$ cat src/rtl/arima_residual_feeder_if.sv
// arima_residual_feeder_if: observation/prediction input, MA-stage data/control output and status.
interface arima_residual_feeder_if #(parameter int N = 32);
  logic         x_valid;
  logic [N-1:0] x_data;
  logic [N-1:0] pred_data;
  logic         x_ready;
  logic         flush;
  logic [N-1:0] q_order_in;
  logic [N-1:0] ma_data;
  logic [1:0]   ma_control;
  logic         res_valid;
  logic         warm;
  logic         sat;
  modport master (
    output x_valid, x_data, pred_data, flush, q_order_in,
    input  x_ready, ma_data, ma_control, res_valid, warm, sat
  );
  modport slave (
    input  x_valid, x_data, pred_data, flush, q_order_in,
    output x_ready, ma_data, ma_control, res_valid, warm, sat
  );
endinterface

$ cat src/rtl/arima_residual_feeder.sv
// arima_residual_feeder: saturated innovation x - x_hat feeding the MA stage, with clear/stall/shift sequencing.
module arima_residual_feeder #(
  parameter int N     = 32,
  parameter int Q     = 15,
  parameter int q_max = 10
) (
  input logic clk,
  input logic rst_n,
  arima_residual_feeder_if.slave bus
);
  localparam int CW = $clog2(q_max + 1);
  if (Q < 0 || Q >= N) begin : g_bad_q
    $error("Q must lie in [0, N)");
  end
  typedef enum logic [1:0] {CLR, WAIT, SHIFT} state_t;
  state_t       state;
  logic [1:0]   ma_control;
  logic [N-1:0] ma_data;
  logic [CW-1:0] fill_cnt;
  logic         sat;
  logic [N:0]   diff;
  logic         ovf;
  logic [N-1:0] residual;
  logic [CW-1:0] q_eff;
  logic         accept;
  // N+1-bit difference: the top two bits disagree exactly when the result leaves N-bit range
  assign diff     = {bus.x_data[N-1], bus.x_data} - {bus.pred_data[N-1], bus.pred_data};
  assign ovf      = diff[N] ^ diff[N-1];
  assign residual = ovf ? {diff[N], {(N-1){~diff[N]}}} : diff[N-1:0];
  assign q_eff    = (bus.q_order_in > N'(q_max)) ? CW'(q_max) : bus.q_order_in[CW-1:0];
  assign accept   = bus.x_ready & bus.x_valid;
  assign bus.x_ready    = (state == WAIT) & ~bus.flush;
  assign bus.ma_data    = ma_data;
  assign bus.ma_control = ma_control;
  assign bus.res_valid  = ma_control == 2'b00;
  assign bus.warm       = fill_cnt >= q_eff;
  assign bus.sat        = sat;
  always_ff @(posedge clk or negedge rst_n) begin
    if (!rst_n) begin
      state      <= CLR;
      ma_control <= 2'b11;
      ma_data    <= '0;
      fill_cnt   <= '0;
      sat        <= 1'b0;
    end else if (bus.flush) begin
      state      <= CLR;
      ma_control <= 2'b11;
      ma_data    <= '0;
      fill_cnt   <= '0;
      sat        <= 1'b0;
    end else begin
      case (state)
        CLR: begin
          state      <= WAIT;
          ma_control <= 2'b01;
        end
        WAIT: if (accept) begin
          state      <= SHIFT;
          ma_control <= 2'b00;
          ma_data    <= residual;
          sat        <= sat | ovf;
        end
        SHIFT: begin
          state      <= WAIT;
          ma_control <= 2'b01;
          fill_cnt   <= (fill_cnt == CW'(q_max)) ? fill_cnt : fill_cnt + 1'b1;
        end
        default: begin
          state      <= CLR;
          ma_control <= 2'b11;
        end
      endcase
    end
  end
endmodule

$ cat src/flat_wrapper.sv
// flat-port wrapper written by rule: the top's interface ports become plain ports
module arima_residual_feeder_flat 
#(
  parameter int N     = 32,
  parameter int Q     = 15,
  parameter int q_max = 10
)
  (clk, rst_n, bus_x_valid, bus_x_data, bus_pred_data, bus_flush, bus_q_order_in, bus_x_ready, bus_ma_data, bus_ma_control, bus_res_valid, bus_warm, bus_sat);
  arima_residual_feeder_if #(.N(N)) bus_i ();
  input logic clk;
  input logic rst_n;
  input wire logic [$bits(bus_i.x_valid)-1:0] bus_x_valid;
  input wire logic [$bits(bus_i.x_data)-1:0] bus_x_data;
  input wire logic [$bits(bus_i.pred_data)-1:0] bus_pred_data;
  input wire logic [$bits(bus_i.flush)-1:0] bus_flush;
  input wire logic [$bits(bus_i.q_order_in)-1:0] bus_q_order_in;
  output wire logic [$bits(bus_i.x_ready)-1:0] bus_x_ready;
  output wire logic [$bits(bus_i.ma_data)-1:0] bus_ma_data;
  output wire logic [$bits(bus_i.ma_control)-1:0] bus_ma_control;
  output wire logic [$bits(bus_i.res_valid)-1:0] bus_res_valid;
  output wire logic [$bits(bus_i.warm)-1:0] bus_warm;
  output wire logic [$bits(bus_i.sat)-1:0] bus_sat;
  assign bus_i.x_valid = bus_x_valid;
  assign bus_i.x_data = bus_x_data;
  assign bus_i.pred_data = bus_pred_data;
  assign bus_i.flush = bus_flush;
  assign bus_i.q_order_in = bus_q_order_in;
  assign bus_x_ready = bus_i.x_ready;
  assign bus_ma_data = bus_i.ma_data;
  assign bus_ma_control = bus_i.ma_control;
  assign bus_res_valid = bus_i.res_valid;
  assign bus_warm = bus_i.warm;
  assign bus_sat = bus_i.sat;
  arima_residual_feeder #(.N(N), .Q(Q), .q_max(q_max)) u_core (.clk(clk), .rst_n(rst_n), .bus(bus_i));
endmodule
$ cat config.mk
export PLATFORM = ihp-sg13g2
export DESIGN_NAME = arima_residual_feeder_flat
export DESIGN_NICKNAME = d
export VERILOG_FILES = /design/src/rtl/arima_residual_feeder_if.sv /design/src/rtl/arima_residual_feeder.sv /design/src/flat_wrapper.sv
export SDC_FILE = /design/constraint.sdc
export NUM_CORES = 1
export LEC_CHECK = 0
export ABC_CLOCK_PERIOD_IN_PS = 2450
export BUFFER_PORTS_ARGS = -buffer_cell sg13g2_buf_4
export CORE_ASPECT_RATIO = 1.25
export CORE_UTILIZATION = 44
export CTS_BUF_LIST = sg13g2_buf_8
export DETAILED_ROUTE_END_ITERATION = 10
export GPL_TIMING_DRIVEN = 0
export PLACE_DENSITY = 0.69
export SETUP_SLACK_MARGIN = 0.05
export SLEW_MARGIN = 15
export SYNTH_ARGS = -nofsm -noshare
export SYNTH_HDL_FRONTEND = slang
export SYNTH_SLANG_ARGS = --single-unit
$ cat constraint.sdc
create_clock -name clk -period 2.45 [get_ports clk]
set_input_delay 0.1225 -clock clk [delete_from_list [all_inputs] [get_ports clk]]
set_output_delay 0.1225 -clock clk [all_outputs]
set_load 0.1 [all_outputs]
* Yosys cells after proc, flatten, opt, wreduce, memory -nomap -nowiden *
Cells that the tools add are included.

storage, ports and cells
  output and inout port bits = 38
  input port bits = 100
  bits in registers = 41
  word-level logic and storage cells = 45

cells by class
  bitwise logic cells = 6
  multiplexer cells = 17
  $add $sub $neg = 2
  $lt $le $gt $ge = 2
  reduce and logical (&&, ||, !) cells = 8
  eq/ne operators = 5

operator list
  operator                                                        count
  2-to-1 mux 32 bit                                               4
  subtractor 32 x 32 -> 33 bit                                    1
  greater-than comparator 32 x 4 -> 1 bit, second input constant  1
  2-to-1 mux 4 bit                                                4
  2-to-1 mux 2 bit                                                4
  case mux 2 bit (2 select lines)                                 2
  nonzero test 2 bit                                              3
  adder 4 x 1 -> 4 bit, second input constant                     1
  == test 4 bit, second input constant                            1
  >= comparator 4 bit                                             1
  logical NOT 2 bit                                               2
  AND reduction 2 bit                                             2
  2-to-1 mux 1 bit                                                3
  inequality test 3 x 2 -> 1 bit, second input constant           1
  bitwise AND 1 bit                                               2
  == test 2 x 1 -> 1 bit, second input constant                   1
  == test 2 bit, second input constant                            1
  inequality test 2 bit, second input constant                    1
  NOT 1 bit                                                       2
  OR reduction 2 bit                                              1
  OR 1 bit                                                        1
  bitwise XOR 1 bit                                               1

* Logic depth before layout (Yosys ltp) *
Gate-level depths: netlist of run 1.

  word-level depth = 6
  gate-level depth with buffers = 15
  gate-level depth less buffers = 11

* Least setup slack after synthesis of run 1 *
No wires, ideal clock.

  path type = input-to-reg
  from = input bus_flush
  to = register u_core.ma_data[10], in the netlist u_core.bus.ma_data[10]
  setup slack = 0.357 ns
  arrival time = 1.964 ns
  required time = 2.321 ns
  setup time = 0.129 ns
  cell stages on the path = 5
  path through = buf_1 > nor3_1 > nand2_2 > dlygate4sd2_1 > a22oi_1

on the way
  cells in the longest elaborated chain, start to end = 5
  elaborated cells on any way between the ends = 7
  those cells by class = 1 x mux; 3 x bitwise; 3 x reduce/logical

ends and longest elaborated chain
  what                                  RTL line                     source
  start: declaration                    flat_wrapper.sv:15           input wire logic [$bits(bus_i.flush)-1:0] bus_flush;
  NOT 1 bit                             arima_residual_feeder.sv:32  assign bus.x_ready = (state == WAIT) & ~bus.flush;
  bitwise AND 1 bit                     arima_residual_feeder.sv:32
  named net bus_x_ready                 flat_wrapper.sv:17           output wire logic [$bits(bus_i.x_ready)-1:0] bus_x_ready;
  bitwise AND 1 bit                     arima_residual_feeder.sv:31  assign accept = bus.x_ready & bus.x_valid;
  nonzero test 2 bit (no source line)   n/a
  AND reduction 2 bit (no source line)  n/a
  end signal: assignment                arima_residual_feeder.sv:60  ma_data <= residual;
  end: declaration                      arima_residual_feeder.sv:18  logic [N-1:0] ma_data;

The timed path passes the listed nets, and every way through them passes these cells.
A chain may end at the register's enable or synchronous reset.

* Final worst setup path of run 1 *
  from = input bus_x_data[14]
  to = register u_core.ma_data[2], in the netlist u_core.bus.ma_data[2]

on the way
  cells in the longest elaborated chain, start to end = 6
  elaborated cells on any way between the ends = 7
  those cells by class = 1 x add/sub; 4 x mux; 2 x bitwise

ends and longest elaborated chain
  what                                            RTL line                                                  source
  start: declaration                              flat_wrapper.sv:13                                        input wire logic [$bits(bus_i.x_data)-1:0] bus_x_data;
  subtractor 32 x 32 -> 33 bit *                  arima_residual_feeder.sv:27                               assign diff = {bus.x_data[N-1], bus.x_data} - {bus.pred_data[N-1], bus.pred_data};
  bitwise XOR 1 bit or NOT 1 bit (tied branches)  arima_residual_feeder.sv:28, arima_residual_feeder.sv:29
  2-to-1 mux 32 bit *                             arima_residual_feeder.sv:29                               assign residual = ovf ? {diff[N], {(N-1){~diff[N]}}} : diff[N-1:0];
  2-to-1 mux 32 bit *                             arima_residual_feeder.sv:57                               WAIT: if (accept) begin
  2-to-1 mux 32 bit *                             arima_residual_feeder.sv:52                               case (state)
  2-to-1 mux 32 bit *                             arima_residual_feeder.sv:45                               end else if (bus.flush) begin

Every way passes the cells marked *; elsewhere a longest branch is shown, timed or not. The select of a mux whose other input is x is not followed.

==> impl_metrics.ini, run 1 <==
[status]
status = complete, no violations

[worst_hold_path]
hold_path_startpoint = bus_x_valid
hold_path_end = u_core.bus.ma_control[0]
worstHoldPathType = input port to register
whs_path_depth = 3

[yosys]
avgSynthCellArea_um2 = 12.66
synth.cell_area_mm2 = 0.007216
synth_top_area_frac = 0.2784
syn-num-nets = 670
yosysSeqAreaShare = 0.2784
synth.distinct_cells = 39
synth_ff_type = dfrbpq_1
synth_top_area_cell = dfrbpq_1
ys_ff_latch = 41
syn_inst = 570
synth_area_leaders = dfrbpq_1, nand2b_1, xnor2_1
yosys_warnings = 1

[flow_run]
cap_violations = 0

[routing]
dr_wl_metal3_mm = 7.475
metal2_length_mm = 10.29
ant_nets = 0
drtIter0Drc = 227
wire_per_inst_um = 24.41
routed_wirelength_mm = 18.26
drcViolationCount = 0
route.metal4.wl_um = 494
dr.pass1.iters = 6
route.vias.total = 4387
drt-vias-per-instance = 5.865

[die]
die_y_um = 178.2
ios = 138
core_area_mm2 = 0.01598
tapCellCount = 0
die_area_mm2 = 0.02664
start_util = 0.4516
die_w_um = 149.5
row_count = 37

[pwr]
vdd_drop_max_mv = 3.532
total_power_mw = 2.170
leakagePower_nw = 464.8
power_density_mw_per_mm2 = 225.4

[sta]
worst_slew_pin_slew_ns = 0.3223
rsz0062_at_grt = false
setup_viol = 0
fin_skew_ns = 0.002058
drv_slew = 0
finalSetupTns_ns = 0
drv_fanout = 0
hold_violations = 0
max_freq_ghz = 0.4543
slew_headroom = 0.8715
layout_min_cycle_time_ns = 2.201
fin_crit_sh = 0.8984

[setup_path]
worstPathArrival_ns = 2.24
required_ns = 2.49
worst_r2r_endpoint = u_core.bus.ma_data[2]
path_class = input port to register
cp_cell_sequence = buf_4 -> nor2b_2 -> o21ai_1 -> nand2_1 -> a221oi_1 -> o21ai_1 -> a22oi_1 -> a221oi_1 -> buf_2 -> o21ai_1 -> a21oi_2 -> nor2_2 -> buf_8 -> buf_4 -> buf_16 -> buf_2 -> a22oi_1
rr_worst_depth = 9
cpMostUsedCell = o21ai_1
slowest_delay_ns = 0.25
path_max_fanout = 8
worst_setup_path_end_kind = register
r2r-start = u_core.state[0]
r2r_setup_slack_ns = 1.07
startpoint_type = input port
startpoint = bus_x_data[14]
critical-path-slowest-cell = a221oi_1

[global_routing]
grt_pass1_wl_mm = 28.58
grt-ovfl-total = 0
grt_pass1_vias = 4463
antenna_found_initial = 0
grt_max_degree = 9
track_usage = 0.09286

[clocking]
clock_path_buffers = 2
cts_hold_buffers = 0
path_clk_slew_ns = 0.03
htreeDepth = 3
clock_sinks = 41
ctsRootBufferMaster = buf_8
cts_tree = built
numCtsBuffers = 9
clk_latency_ns = 0.17

[layout]
final_nets = 843
area_delta_synth_final_pct = 33.42
diodes = 0
nFillCells = 912
layoutNonFillerInstCount = 748
drive_above_1_share = 0.2313

[placed_design]
port_buffers = 131
place.gp.congestion = 0.5084
post-place-cells = 724
place_hpwl_mm = 15.53
-- flip-flops by register name (all words and copies together) (netlist names) --
register and flops:
u_core.bus.ma_control 2, u_core.bus.ma_data 32, u_core.fill_cnt 4, u_core.state 2
u_core.bus.sat 1
-- cell families after synthesis --
group	after synthesis	synth area share
AO/OA/AOI/OAI	145	0.2093
XOR/XNOR	48	0.09657
buffers and inverters	68	0.08576
flip-flops	41	0.2784
multiplexers	1	0.002515
AND/OR/NAND/NOR	267	0.3274
-- how the worst max path moves through the flow --
stage                                         to  slack, ns
after CTS                 u_core.bus.ma_data[18]        0.1
final                      u_core.bus.ma_data[2]       0.25
after floorplan           u_core.bus.ma_data[10]       0.36
after global placement     u_core.bus.ma_data[2]      -0.06
after detailed placement  u_core.bus.ma_data[18]      -0.64
after global routing       u_core.bus.ma_data[4]       0.04
-- cells in the mapped netlist, types with 2 or more instances --
master and n:
buf_2 3, inv_1 41, o21ai_1 47, xor2_1 17, a21oi_1 37, buf_1 12
nor3_1 23, nor2b_1 29, buf_8 5, and4_1 3, dfrbpq_1 41, a22oi_1 31
nor4_1 10, a21o_1 13, a21oi_2 3, buf_16 2, nor2_1 36, nand3_1 11
xnor2_1 31, nand4_1 10, nor2_2 2, or2_1 4, and2_1 5, buf_4 4
a221oi_1 14, or3_1 2, nand3b_1 3, nand2_1 61, nand2b_1 60
-- timing repair --
action / in CTS / in global routing
setup buffers: 6 / 2
pin swaps: 5 / 3
setup endpoints to repair: 29 / 25
resized for setup: 1 / 8
-- where the power goes --
group,internal (mW),switching [mW],total (mW)
Sequential,0.964,0.0202,0.985
Clock,0.278,0.179,0.457
Combinational,0.301,0.427,0.728
Total,1.54,0.626,2.17
-- cell type report --
class | count | area [µm²] | share of cell area
plain buffers | 27 | 395.5 | 0.04109
clock buffers | 9 | 212.3 | 0.02205
clock inverters | 7 | 38.10 | 0.003958
inverters | 41 | 223.2 | 0.02318
multi-input cells | 461 | 4600 | 0.4778
flip-flops and latches | 41 | 2009 | 0.2086
repair buffers | 162 | 2150 | 0.2233
-- routing by layer --
metal / share of wire / vias to the layer above / global-route usage
Metal1: - / 2360 / -
Metal2: 0.56 / 1937 / 0.2467
Metal3: 0.41 / 88 / 0.1354
Metal4: 0.027 / 2 / 0.001196
Metal5: 0 / - / 0
-- placed cells by master (no fill, tap or decap), types with 29 or more instances in the layout --
cell type	instances
buf_4	137
nand2_1	61
nand2b_1	60
inv_1	48
o21ai_1	47
dfrbpq_1	41
a21oi_1	37
buf_1	36
nor2_1	36
xnor2_1	31
a22oi_1	31
nor2b_1	29
-- metrics by stage --
step	hold WS [ns]	setup slack, ns	util	instance area [µm²]
after global placement	0.2811	-0.06003	0.5706	9117
final	0.1685	0.2489	0.6025	9627
after global routing	0.1781	0.04080	0.6025	9627
after detailed placement	0.2840	-0.6406	0.5811	9284
after CTS	0.1654	0.09908	0.5997	9582
after floorplan	0.2195	0.3571	-	7216
-- worst max-delay path: cells and delay by family --
kind | cells | cell delay [ns]
simple gates | 3 | 0.33
compound gates | 8 | 1.17
buf+inv | 6 | 0.60
Note: power is estimated with default switching activity, not from simulation.
==> inputs of run 2 (changes only) <==
--- a/config.mk
+++ b/config.mk
@@ -8,11 +8,13 @@
 export ABC_CLOCK_PERIOD_IN_PS = 2450
 export BUFFER_PORTS_ARGS = -buffer_cell sg13g2_buf_4
 export CORE_ASPECT_RATIO = 1.25
+export CORE_MARGIN = 17
 export CORE_UTILIZATION = 44
 export CTS_BUF_LIST = sg13g2_buf_8
 export DETAILED_ROUTE_END_ITERATION = 10
 export GPL_TIMING_DRIVEN = 0
 export PLACE_DENSITY = 0.69
+export RECOVER_POWER = 50
 export SETUP_SLACK_MARGIN = 0.05
 export SLEW_MARGIN = 15
 export SYNTH_ARGS = -nofsm -noshare
==> run 2 against run 1 <==
  * Count of clock-buffer cells in the layout unchanged
  * Register-to-register slack improved by 0.02 ns
  * First-iteration DRC count up 17%
  * Combinational power down 4.8%
  * Global-route usage barely moved
  * Cell count down 0.27%
  * Fmax about the same
  * Sequential power about the same
  * Worst hold slack worse by 0.0078 ns
  * Total power is 1.5% lower
  * Final area is 2.9% lower
  * Worst setup slack hardly changed
  * Critical path type unchanged
==> impl_metrics.ini, run 2 (synthesis results as in run 1) <==
[sta]
setup_viol = 0
rsz0062_at_grt = false
fin_skew_ns = 0.002211
drv_fanout = 0
max_freq_ghz = 0.4542
slew_headroom = 0.8244
finalSetupTns_ns = 0
worst_slew_pin_slew_ns = 0.4403
layout_min_cycle_time_ns = 2.202
hold_violations = 0
fin_crit_sh = 0.8986
drv_slew = 0

[flow_run]
cap_violations = 0

[global_routing]
grt_pass1_vias = 4339
grt_max_degree = 9
track_usage = 0.09297
grt_pass1_wl_mm = 28.09
grt-ovfl-total = 0
antenna_found_initial = 0

[clocking]
cts_tree = built
ctsRootBufferMaster = buf_8
clock_sinks = 41
htreeDepth = 3
clock_path_buffers = 2
numCtsBuffers = 9
clk_latency_ns = 0.17
cts_hold_buffers = 0
path_clk_slew_ns = 0.03

[layout]
nFillCells = 960
layoutNonFillerInstCount = 746
area_delta_synth_final_pct = 29.57
seqCellArea_mm2 = 0.002009
drive_above_1_share = 0.1850
final_nets = 841
largestRegisters = u_core.bus.ma_data: 32 flops, u_core.fill_cnt: 4 flops
mostFrequentLayoutCells = buf_4, buf_1, nand2_1, nand2b_1, inv_1
multi_input_area_mm2 = 0.004589
layout_commonest_cell = buf_4
diodes = 0
regMostFlops = u_core.bus.ma_data
largest_register_ffs = 32

[setup_path]
r2r_setup_slack_ns = 1.09
startpoint = bus_pred_data[15]
r2r-start = u_core.state[0]
worst_r2r_endpoint = u_core.bus.ma_data[28]
startpoint_type = input port
worstPathArrival_ns = 2.24
worst_setup_path_end_kind = register
required_ns = 2.49
rr_worst_depth = 9
crit_end = u_core.bus.ma_data[10]
path_max_fanout = 8
path_class = input port to register

[routing]
drtIter0Drc = 266
dr.pass1.iters = 6
ant_nets = 0
route.vias.total = 4402
drt-vias-per-instance = 5.901
routed_wirelength_mm = 18.11
drcViolationCount = 0
wire_per_inst_um = 24.27

[pwr]
vdd_drop_max_mv = 4.330
power_density_mw_per_mm2 = 228.6
leakagePower_nw = 467.5

[die]
ios = 138
start_util = 0.4516
tapCellCount = 0
die_w_um = 148.5
row_count = 37
die_area_mm2 = 0.02632
die_y_um = 177.2
core_area_mm2 = 0.01598

[worst_hold_path]
worstHoldPathType = input port to register

[placed_design]
port_buffers = 131
place.gp.congestion = 0.5084
place_hpwl_mm = 15.52
post-place-cells = 724

[status]
status = complete, no violations
run 2: cell count changes in the layout (fill, tap and decap cells not counted):
cell	delta
buf_4	-35
nor4_1	+1
buf_1	+32
buf_2	+1
nor4_2	-1
run 2: worst min-delay path by stage:
stage / startpoint / endpoint / slack (ns) / cells past startpoint
after detailed placement: u_core.bus.ma_data[27] / u_core.bus.ma_data[27] / 0.29 / 2
after global placement: u_core.bus.sat / u_core.bus.sat / 0.28 / 2
after global routing: bus_x_valid / u_core.bus.ma_control[0] / 0.17 / 3
after floorplan: rst_n / u_core.bus.ma_control[0] / 0.22 / 0
final: bus_x_valid / u_core.bus.ma_control[0] / 0.16 / 3
after CTS: bus_x_valid / u_core.bus.ma_control[0] / 0.15 / 3
run 2: critical path, cell delays in order:
cell,delay [ns]
buf_4,0.06
xor2_1,0.10
buf_4,0.08
buf_2,0.11
nor3_2,0.12
nand4_1,0.13
a21o_1,0.16
o21ai_1,0.16
a21oi_2,0.11
a221oi_1,0.17
buf_2,0.12
buf_1,0.12
a21oi_1,0.08
nor2_2,0.10
buf_2,0.12
buf_2,0.09
buf_2,0.12
nand2_1,0.07
a22oi_1,0.10
run 2: repair_timing:
action,4_1_cts,5_1_grt
endpoints found under the setup margin,29,27
gates resized for setup,1,6
hold endpoints to repair,0,0
pin swaps,5,1
setup buffers,5,1
gates cloned,0,0
run 2: area by class of cell:
| type | count | area share |
|---|---|---|
| sequential | 41 | 0.2148 |
| clock buffer | 9 | 0.02271 |
| multi-input combinational | 461 | 0.4908 |
| inverter | 41 | 0.02387 |
| clock inverter | 7 | 0.004075 |
| timing repair buffer | 160 | 0.2014 |
| buffer | 27 | 0.04231 |
run 2: power breakdown:
part / switching (mW) / internal, mW / total, mW
combinational: 0.424 / 0.269 / 0.693
sequential: 0.0175 / 0.964 / 0.982
clock: 0.184 / 0.278 / 0.462
total: 0.625 / 1.51 / 2.14
run 2: per-stage QoR:
stage | utilization | setup WS [ns] | instance area (µm²) | power, mW | hold slack, ns
finish | 0.5852 | 0.2484 | 9350 | 2.137 | 0.1607
global route | 0.5852 | 0.05946 | 9350 | 2.226 | 0.1654
CTS | 0.5993 | 0.09743 | 9575 | 2.173 | 0.1529
detailed placement | 0.5811 | -0.6996 | 9284 | 1.707 | 0.2884
global placement | 0.5706 | -0.05475 | 9117 | 1.685 | 0.2817
floorplan | - | 0.3571 | 7216 | 1.456 | 0.2195
run 2: metal layers:
| layer | track usage | vias up | wire, µm |
|---|---|---|---|
| Metal5 | 0 | - | 0 |
| Metal4 | 0.001382 | 0 | 522 |
| Metal3 | 0.1295 | 92 | 7337 |
| Metal2 | 0.2550 | 1962 | 10250 |
| Metal1 | - | 2348 | - |
